**src/rtl/i2c_master_arbiter.sv**
```systemverilog
// i2c_master_arbiter
//   Round-robin arbiter that shares one i2c_master between NUM_REQ requesters.
//   A winner's chip/register address, data and write mode are latched onto the
//   m_* bus, a single-cycle we/re strobe is issued, and the master's busy flag
//   is tracked to completion. Read data, status and a timeout error are then
//   returned to the winner together with a one-cycle req_done pulse.
//
// Ports
//   clk, reset_n          clock, asynchronous active-low reset
//   req[NUM_REQ]          level request, held until the matching req_done
//   req_rnw               1 = read, 0 = write (per requester)
//   req_write_mode        forwarded to m_write_mode (per requester)
//   req_chip_addr         7 bits per requester, packed
//   req_reg_addr          AW bits per requester, packed
//   req_datai             DW bits per requester, packed
//   req_grant             one-hot owner of the master
//   req_done              one-cycle completion pulse to the owner
//   req_datao/status/err  results captured at completion
//   m_*                   connection to i2c_master
module i2c_master_arbiter #(
  parameter int NUM_REQ        = 4,
  parameter int NUM_ADDR_BYTES = 1,
  parameter int NUM_DATA_BYTES = 2,
  parameter int START_TIMEOUT  = 15,
  localparam int AW = 8 * NUM_ADDR_BYTES,
  localparam int DW = 8 * NUM_DATA_BYTES,
  localparam int LW = $clog2(NUM_REQ)
) (
  input  logic                  clk,
  input  logic                  reset_n,
  input  logic [NUM_REQ-1:0]    req,
  input  logic [NUM_REQ-1:0]    req_rnw,
  input  logic [NUM_REQ-1:0]    req_write_mode,
  input  logic [7*NUM_REQ-1:0]  req_chip_addr,
  input  logic [AW*NUM_REQ-1:0] req_reg_addr,
  input  logic [DW*NUM_REQ-1:0] req_datai,
  output logic [NUM_REQ-1:0]    req_grant,
  output logic [NUM_REQ-1:0]    req_done,
  output logic [DW-1:0]         req_datao,
  output logic [3:0]            req_status,
  output logic                  req_err,
  output logic [6:0]            m_chip_addr,
  output logic [AW-1:0]         m_reg_addr,
  output logic [DW-1:0]         m_datai,
  output logic                  m_write_mode,
  output logic                  m_we,
  output logic                  m_re,
  input  logic                  m_busy,
  input  logic [3:0]            m_status,
  input  logic [DW-1:0]         m_datao
);

  typedef enum logic [2:0] {IDLE, ISSUE, WAIT_START, WAIT_END, COMPLETE} state_t;

  state_t        state;
  logic [LW-1:0] last;
  logic [LW-1:0] cur_idx;
  logic          cur_rnw;
  logic [3:0]    to_cnt;

  // Round-robin search starting one past the last winner.
  logic          win_vld;
  logic [LW-1:0] win_idx;
  logic [LW-1:0] cand;

  always_comb begin
    win_vld = 1'b0;
    win_idx = '0;
    cand    = '0;
    for (int i = 1; i <= NUM_REQ; i++) begin
      cand = LW'((int'(last) + i) % NUM_REQ);
      if (!win_vld && req[cand]) begin
        win_vld = 1'b1;
        win_idx = cand;
      end
    end
  end

  always_ff @(posedge clk or negedge reset_n) begin
    if (!reset_n) begin
      state        <= IDLE;
      last         <= LW'(NUM_REQ - 1);
      cur_idx      <= '0;
      cur_rnw      <= 1'b0;
      to_cnt       <= '0;
      req_grant    <= '0;
      req_done     <= '0;
      req_datao    <= '0;
      req_status   <= '0;
      req_err      <= 1'b0;
      m_chip_addr  <= '0;
      m_reg_addr   <= '0;
      m_datai      <= '0;
      m_write_mode <= 1'b0;
      m_we         <= 1'b0;
      m_re         <= 1'b0;
    end else begin
      case (state)
        IDLE: begin
          if (win_vld) begin
            req_grant    <= NUM_REQ'(1) << win_idx;
            m_chip_addr  <= req_chip_addr[int'(win_idx)*7 +: 7];
            m_reg_addr   <= req_reg_addr[int'(win_idx)*AW +: AW];
            m_datai      <= req_datai[int'(win_idx)*DW +: DW];
            m_write_mode <= req_write_mode[win_idx];
            cur_rnw      <= req_rnw[win_idx];
            cur_idx      <= win_idx;
            last         <= win_idx;
            state        <= ISSUE;
          end
        end
        ISSUE: begin
          m_re   <= cur_rnw;
          m_we   <= !cur_rnw;
          to_cnt <= '0;
          state  <= WAIT_START;
        end
        WAIT_START: begin
          m_we <= 1'b0;
          m_re <= 1'b0;
          if (m_busy) begin
            state <= WAIT_END;
          end else if (to_cnt == 4'(START_TIMEOUT)) begin
            // Master never started: finish with the error flag set.
            if (cur_rnw) req_datao <= m_datao;
            req_status <= m_status;
            req_err    <= 1'b1;
            req_done   <= NUM_REQ'(1) << cur_idx;
            req_grant  <= '0;
            state      <= COMPLETE;
          end else if (!(m_we || m_re)) begin
            // The strobe cycle itself is not counted; the master cannot
            // have reacted yet.
            to_cnt <= to_cnt + 4'd1;
          end
        end
        WAIT_END: begin
          if (!m_busy) begin
            if (cur_rnw) req_datao <= m_datao;
            req_status <= m_status;
            req_err    <= 1'b0;
            req_done   <= NUM_REQ'(1) << cur_idx;
            req_grant  <= '0;
            state      <= COMPLETE;
          end
        end
        COMPLETE: begin
          // req_done is visible during this cycle; the following IDLE cycle
          // gives the requester time to drop or re-raise req.
          req_done <= '0;
          state    <= IDLE;
        end
        default: state <= IDLE;
      endcase
    end
  end

endmodule

```
**config.mk**
```make
export PLATFORM = ihp-sg13g2
export DESIGN_NAME = i2c_master_arbiter
export DESIGN_NICKNAME = d
export VERILOG_FILES = /design/src/rtl/i2c_master_arbiter.sv
export SDC_FILE = /design/constraint.sdc
export NUM_CORES = 1
export LEC_CHECK = 0
export ABC_AREA = 1
export BUFFER_PORTS_ARGS = -buffer_cell sg13g2_buf_2
export CAP_MARGIN = 5
export CORE_MARGIN = 22
export CORE_UTILIZATION = 54
export CTS_CLUSTER_DIAMETER = 60
export DETAILED_ROUTE_END_ITERATION = 6
export PLACE_DENSITY = 0.88
export SETUP_SLACK_MARGIN = 0.1
export SYNTH_ARGS = -nofsm -noshare
export SYNTH_HDL_FRONTEND = slang
export SYNTH_SLANG_ARGS = --single-unit
```
**constraint.sdc**
```tcl
create_clock -name clk -period 4.19 [get_ports clk]
set_input_delay 0.838 -clock clk [delete_from_list [all_inputs] [get_ports clk]]
set_output_delay 0.838 -clock clk [all_outputs]
set_load 0.02 [all_outputs]
```
==> impl_metrics.env, run 1 <==
export IMPL_cp_required_ns=4.41
export IMPL_cts_max_level=4
export IMPL_hold_viol_final=0
export IMPL_area_growth_pct=26.6
export IMPL_gr_usage_metal2=0.248
export IMPL_worst_pin_slew_ns=0.408
export IMPL_synth_xor_area_share=0.00344
export IMPL_arrival_ns=2.44
export IMPL_hpwl_um=18900
export IMPL_use_metal4=0.00524
export IMPL_synth_compound_area_frac=0.0398
export IMPL_n_antenna_cell=0
export IMPL_ios=222
export IMPL_routed_via_density=5.58
export IMPL_grt_setup_unrepaired="false"
export IMPL_violations="fanout limit"
export IMPL_drt_metal2_wl_um=11100
export IMPL_clkTransAtPathRegs_ns=0.04
export IMPL_synth_seq_cells=75
export IMPL_synth_distinct_cells=28
export IMPL_crit_path_end_kind="flop"
export IMPL_use_metal3=0.170
export IMPL_clkLatencyLatePin_ns=0.33
export IMPL_postCtsResizedCells=0
export IMPL_syn_avg_cell_area_um2=15.0
export IMPL_netlist_area_um2=8430
export IMPL_rows=32
export IMPL_die_height_um=169
export IMPL_max_cap_violations=0
export IMPL_drv_slew=0
export IMPL_start_kind="input port"
export IMPL_antenna_found_initial=0
export IMPL_drive_gt1_frac=0.370
export IMPL_grt_usage=0.103
export IMPL_initial_core_util=0.558
export IMPL_drt_iter0_drc=244
export IMPL_grt_pass1_vias=4797
export IMPL_taps=0
export IMPL_vias=4589
export IMPL_drv_fanout=1
export IMPL_syn_nets=720
export IMPL_dieArea_um2=28500
export IMPL_cts_buffer_depth=2
export IMPL_slew_headroom=0.837
export IMPL_synthMuxAreaShare=0.0430
export IMPL_core_area_um2=15100
export IMPL_portBuffers=221
export IMPL_drc_errors=0
export IMPL_max_clock_freq_ghz=0.449
export IMPL_fin_crit_sh=0.532
export IMPL_path_class="in2reg"
export IMPL_grt_first_pass_wirelength_um=33000
export IMPL_hold_buffers=0
export IMPL_period_needed_ns=2.23
export IMPL_ant_nets=0
export IMPL_overflow=0
export IMPL_clock_sinks=75
export IMPL_fin_nets=978
export IMPL_cts_root_buf="buf_4"
export IMPL_synth_comb_area_leader="simple AND/OR/NAND/NOR gates"
export IMPL_place_gp_congestion=0.635
export IMPL_hp_class="reg2reg"
export IMPL_cts_setup_buffers=0
export IMPL_synth_simple_area_share=0.390
export IMPL_wl_per_cell_um=27.3
export IMPL_numCtsBuffers=17
export IMPL_status="finished with violations"
export IMPL_finClkSkew_ns=0.00326
export IMPL_routed_wirelength_um=22500
export IMPL_synthCells=561
export IMPL_yosysWarnings=1
export IMPL_dr_pass1_iters=4
export IMPL_top_usage_layer="Metal2"
export IMPL_yosysSeqAreaShare=0.436
export IMPL_fp_dieW_um=169
export IMPL_wl_metal3_um=10400
export IMPL_dr_wl_metal4_um=941
export IMPL_worstPathMaxFanout=8
export IMPL_finalSetupViolations=0
export IMPL_grt_max_degree=17
export IMPL_tns_ns=0
export IMPL_tritoncts="done"
[registers in the layout, summed over array words and instances, names as in the netlist, 3 cells and up]
signal,count
m_reg_addr,8
req_datao,16
req_done,4
req_status,4
req_grant,4
to_cnt,4
m_datai,16
m_chip_addr,7
state,3
[kinds of logic (layout without fill, tap and decap cells)]
logic type / after synthesis / in the layout
AO/OA/AOI/OAI: 35 / 35
XOR/XNOR: 2 / 2
buffers and inverters: 65 / 326
flip-flops: 75 / 75
multiplexers: 20 / 20
AND/OR/NAND/NOR: 364 / 364
[layout by cell type, fill, tap and decap left out, drive strengths merged]
cell | netlist | layout
a21o | 4 | 4
a21oi | 15 | 15
a22oi | 2 | 2
and2 | 2 | 2
buf | 33 | 289
dfrbpq | 75 | 75
inv | 32 | 37
mux2 | 20 | 20
nand2 | 70 | 70
nand2b | 25 | 25
nand3 | 110 | 110
nand4 | 1 | 1
nor2 | 70 | 70
nor2b | 79 | 79
nor3 | 7 | 7
o21ai | 14 | 14
xnor2 | 1 | 1
xor2 | 1 | 1
[worst max-delay path, cell delays in order]
cell and delay [ns]:
buf_2 0.06, inv_1 0.04, nand2_1 0.06, nand3_1 0.12
nand2_2 0.07, nor2_2 0.04, nand2_1 0.05, nand3_1 0.28
nor2_2 0.20, buf_1 0.21, buf_1 0.21, a21oi_1 0.11
nor2b_1 0.09, nor2_1 0.04
[cell usage after synthesis, drive strengths merged]
master | number | area share
nand3 | 110 | 0.12
nor2b | 79 | 0.097
dfrbpq | 75 | 0.44
nand2 | 70 | 0.066
nor2 | 70 | 0.069
buf | 33 | 0.065
inv | 32 | 0.022
nand2b | 25 | 0.027
mux2 | 20 | 0.043
a21oi | 15 | 0.016
o21ai | 14 | 0.015
nor3 | 7 | 0.0093
a21o | 4 | 0.0060
a22oi | 2 | 0.0026
and2 | 2 | 0.0022
nand4 | 1 | 0.0013
xnor2 | 1 | 0.0017
xor2 | 1 | 0.0017
[path summary, 6_finish.rpt]
path,slack (ns),cells past startpoint,end,startpoint
hold / removal,0.29,2,req_grant[2]$_DFFE_PN0P_,req_grant[2]$_DFFE_PN0P_
setup / recovery,1.96,14,m_chip_addr[4]$_DFFE_PN0P_,req[0]
min in group asynchronous,0.72,1,m_chip_addr[1]$_DFFE_PN0P_,reset_n
setup reg to reg,2.06,14,m_chip_addr[4]$_DFFE_PN0P_,last[0]$_DFFE_PN1P_
max in group asynchronous,2.45,5,to_cnt[0]$_DFFE_PN0P_,reset_n
hold reg to reg,0.29,2,req_grant[2]$_DFFE_PN0P_,req_grant[2]$_DFFE_PN0P_
[metrics by stage]
stage                     cell area, µm²  worst slack, ns  hold slack, ns  cells   util
after floorplan                     8430             2.32           0.277    561      -
after global placement             10300             1.71           0.279    800  0.679
after detailed placement           10300             1.63           0.282    800  0.679
after CTS                          10700             1.97           0.293    822  0.707
after global routing               10700             1.79           0.304    822  0.707
final                              10700             1.96           0.292    822  0.707
[per-layer routing]
| metal | share of wire | vias to the layer above |
|---|---|---|
| Metal5 | 0 | - |
| Metal4 | 0.042 | 0 |
| Metal3 | 0.46 | 156 |
| Metal2 | 0.49 | 2030 |
| Metal1 | - | 2403 |
[final cells by class]
type | instances | area (µm²)
clock inverters | 5 | 27.2
repair buffers | 272 | 2380
flip-flops and latches | 75 | 3670
clock buffers | 17 | 392
multi-input cells | 421 | 4020
fillers | 747 | 4420
inverters | 32 | 189
Power of run 1 is not shown: default switching activity piles up to over one toggle a cycle in this logic, so the estimate is an artifact.
==> inputs of run 2 (changes only) <==
--- a/config.mk
+++ b/config.mk
@@ -9,10 +9,10 @@
 export BUFFER_PORTS_ARGS = -buffer_cell sg13g2_buf_2
 export CAP_MARGIN = 5
 export CORE_MARGIN = 22
-export CORE_UTILIZATION = 54
+export CORE_UTILIZATION = 50
 export CTS_CLUSTER_DIAMETER = 60
 export DETAILED_ROUTE_END_ITERATION = 6
-export PLACE_DENSITY = 0.88
+export PLACE_DENSITY = 0.82
 export SETUP_SLACK_MARGIN = 0.1
 export SYNTH_ARGS = -nofsm -noshare
 export SYNTH_HDL_FRONTEND = slang
==> constraint.sdc (replaced) <==
create_clock -name clk -period 2.1 [get_ports clk]
set_input_delay 0.42 -clock clk [delete_from_list [all_inputs] [get_ports clk]]
set_output_delay 0.42 -clock clk [all_outputs]
set_load 0.02 [all_outputs]
==> run 2 against run 1 <==
Compared with the run above:
- the run still ends with fanout limit unresolved
- cell count rose by 1.5%
- count of clock-buffer cells in the layout did not move
- largest cell class unchanged
- first-iteration DRC count fell by 13%
- hold slack got worse by 0.0097 ns
- clock skew rose by 0.0020 ns
- sequential share of layout area fell by 0.42 points
==> impl_metrics.env, run 2 (synthesized netlist as in run 1, its figures left out) <==
export IMPL_status="finished with violations"
export IMPL_violations="fanout limit"
export IMPL_routed_via_density=5.56
export IMPL_wl_per_cell_um=27.3
export IMPL_grt_pass1_vias=4876
export IMPL_grt_first_pass_wirelength_um=33800
export IMPL_n_antenna_cell=0
export IMPL_initial_core_util=0.506
export IMPL_routed_wirelength_um=22800
export IMPL_path_class="reg2reg"
export IMPL_final_common_cell="buf_2"
export IMPL_critPathLaunch="last[0]$_DFFE_PN1P_"
export IMPL_die_height_um=174
export IMPL_crit_path_end_kind="flop"
export IMPL_r2r_end="m_chip_addr[3]$_DFFE_PN0P_"
export IMPL_vias=4640
export IMPL_max_clock_freq_ghz=0.561
export IMPL_cts_buffer_depth=2
export IMPL_rows=34
export IMPL_fin_crit_sh=0.848
export IMPL_cts_max_level=4
export IMPL_taps=0
export IMPL_drc_errors=0
export IMPL_grt_setup_unrepaired="false"
export IMPL_worst_pin_slew_ns=0.353
export IMPL_dr_pass1_iters=5
export IMPL_tns_ns=0
export IMPL_ant_nets=0
export IMPL_grt_usage=0.0994
export IMPL_cp_required_ns=2.31
export IMPL_clkTransAtPathRegs_ns=0.03
export IMPL_finClkSkew_ns=0.00521
export IMPL_slew_headroom=0.859
export IMPL_holdPathStages=2
export IMPL_max_cap_violations=0
export IMPL_crit_end="m_chip_addr[3]$_DFFE_PN0P_"
export IMPL_ios=222
export IMPL_arrival_ns=1.99
export IMPL_start_kind="flop"
export IMPL_numCtsBuffers=17
export IMPL_finalSetupViolations=0
export IMPL_fin_nets=990
export IMPL_cts_root_buf="buf_4"
export IMPL_hold_viol_final=0
export IMPL_dieArea_um2=30200
export IMPL_hpwl_um=19300
export IMPL_period_needed_ns=1.78
export IMPL_clock_sinks=75
export IMPL_antenna_found_initial=0
export IMPL_r2r_cells=15
export IMPL_portBuffers=221
export IMPL_grt_max_degree=17
export IMPL_cts_setup_buffers=0
export IMPL_place_gp_congestion=0.631
export IMPL_timing_rr_start="last[0]$_DFFE_PN1P_"
export IMPL_drv_slew=0
export IMPL_tritoncts="done"
export IMPL_postCtsResizedCells=0
export IMPL_core_area_um2=16700
export IMPL_worstPathMaxFanout=8
export IMPL_overflow=0
export IMPL_drive_gt1_frac=0.376
export IMPL_most_common_layout_cells="buf_2 (228), nand3_1 (110), dfrbpq_1 (75)"
export IMPL_hold_buffers=0
export IMPL_drt_iter0_drc=213
export IMPL_clkLatencyLatePin_ns=0.33
export IMPL_drv_fanout=1
export IMPL_reg_top3="m_datai (16), req_datao (16), m_reg_addr (8)"
export IMPL_hp_class="in2reg"
export IMPL_postLayoutCoreUtil=0.649
export IMPL_fillers=829
export IMPL_area_growth_pct=28.2
export IMPL_regToRegSetupSlack_ns=0.32
export IMPL_fp_dieW_um=174
==> run 2: worst min path at each step <==
stage / from / end / slack, ns
final: m_datao[13] / req_datao[13]$_DFFE_PN0P_ / 0.28
after global routing: m_status[1] / req_status[1]$_DFFE_PN0P_ / 0.26
after CTS: m_datao[13] / req_datao[13]$_DFFE_PN0P_ / 0.27
after detailed placement: to_cnt[1]$_DFFE_PN0P_ / to_cnt[2]$_DFFE_PN0P_ / 0.28
after global placement: to_cnt[1]$_DFFE_PN0P_ / to_cnt[2]$_DFFE_PN0P_ / 0.28
after floorplan: to_cnt[1]$_DFFE_PN0P_ / to_cnt[2]$_DFFE_PN0P_ / 0.28
==> run 2: layout make-up <==
type | count | area, µm² | area share
Sequential cell | 75 | 3670 | 0.340
Clock buffer | 17 | 392 | 0.0363
Timing Repair Buffer | 284 | 2510 | 0.232
Inverter | 32 | 189 | 0.0175
Multi-Input combinational cell | 421 | 4020 | 0.372
Clock inverter | 5 | 27.2 | 0.00252
==> run 2: critical path: stages, from the launching register on <==
cell,delay [ns]
dfrbpq_1,0.33
buf_1,0.15
xnor2_1,0.10
nand2_1,0.10
nand2_1,0.06
nand2_1,0.06
nand2_2,0.05
nand2_2,0.05
nand2_2,0.10
buf_2,0.14
buf_1,0.13
buf_1,0.15
nand3_1,0.10
nand3_1,0.07
nor2b_2,0.04
nor2b_2,0.04
==> run 2: stage by stage <==
| step | std cells | hold WS, ns | setup slack (ns) | area, µm² |
|---|---|---|---|---|
| finish | 834 | 0.282 | 0.319 | 10800 |
| global route | 834 | 0.259 | 0.112 | 10800 |
| CTS | 834 | 0.270 | 0.319 | 10800 |
| detailed placement | 812 | 0.285 | 0.222 | 10400 |
| global placement | 812 | 0.280 | 0.324 | 10400 |
| floorplan | 561 | 0.277 | 0.653 | 8430 |
==> run 2: per-layer routing <==
layer / routed length [µm] / vias up / global-route usage
Metal1: - / 2429 / -
Metal5: 0 / - / 0
Metal3: 10800 / 124 / 0.166
Metal4: 673 / 0 / 0.00254
Metal2: 11300 / 2087 / 0.237
Power of run 2 is left out for the same reason.
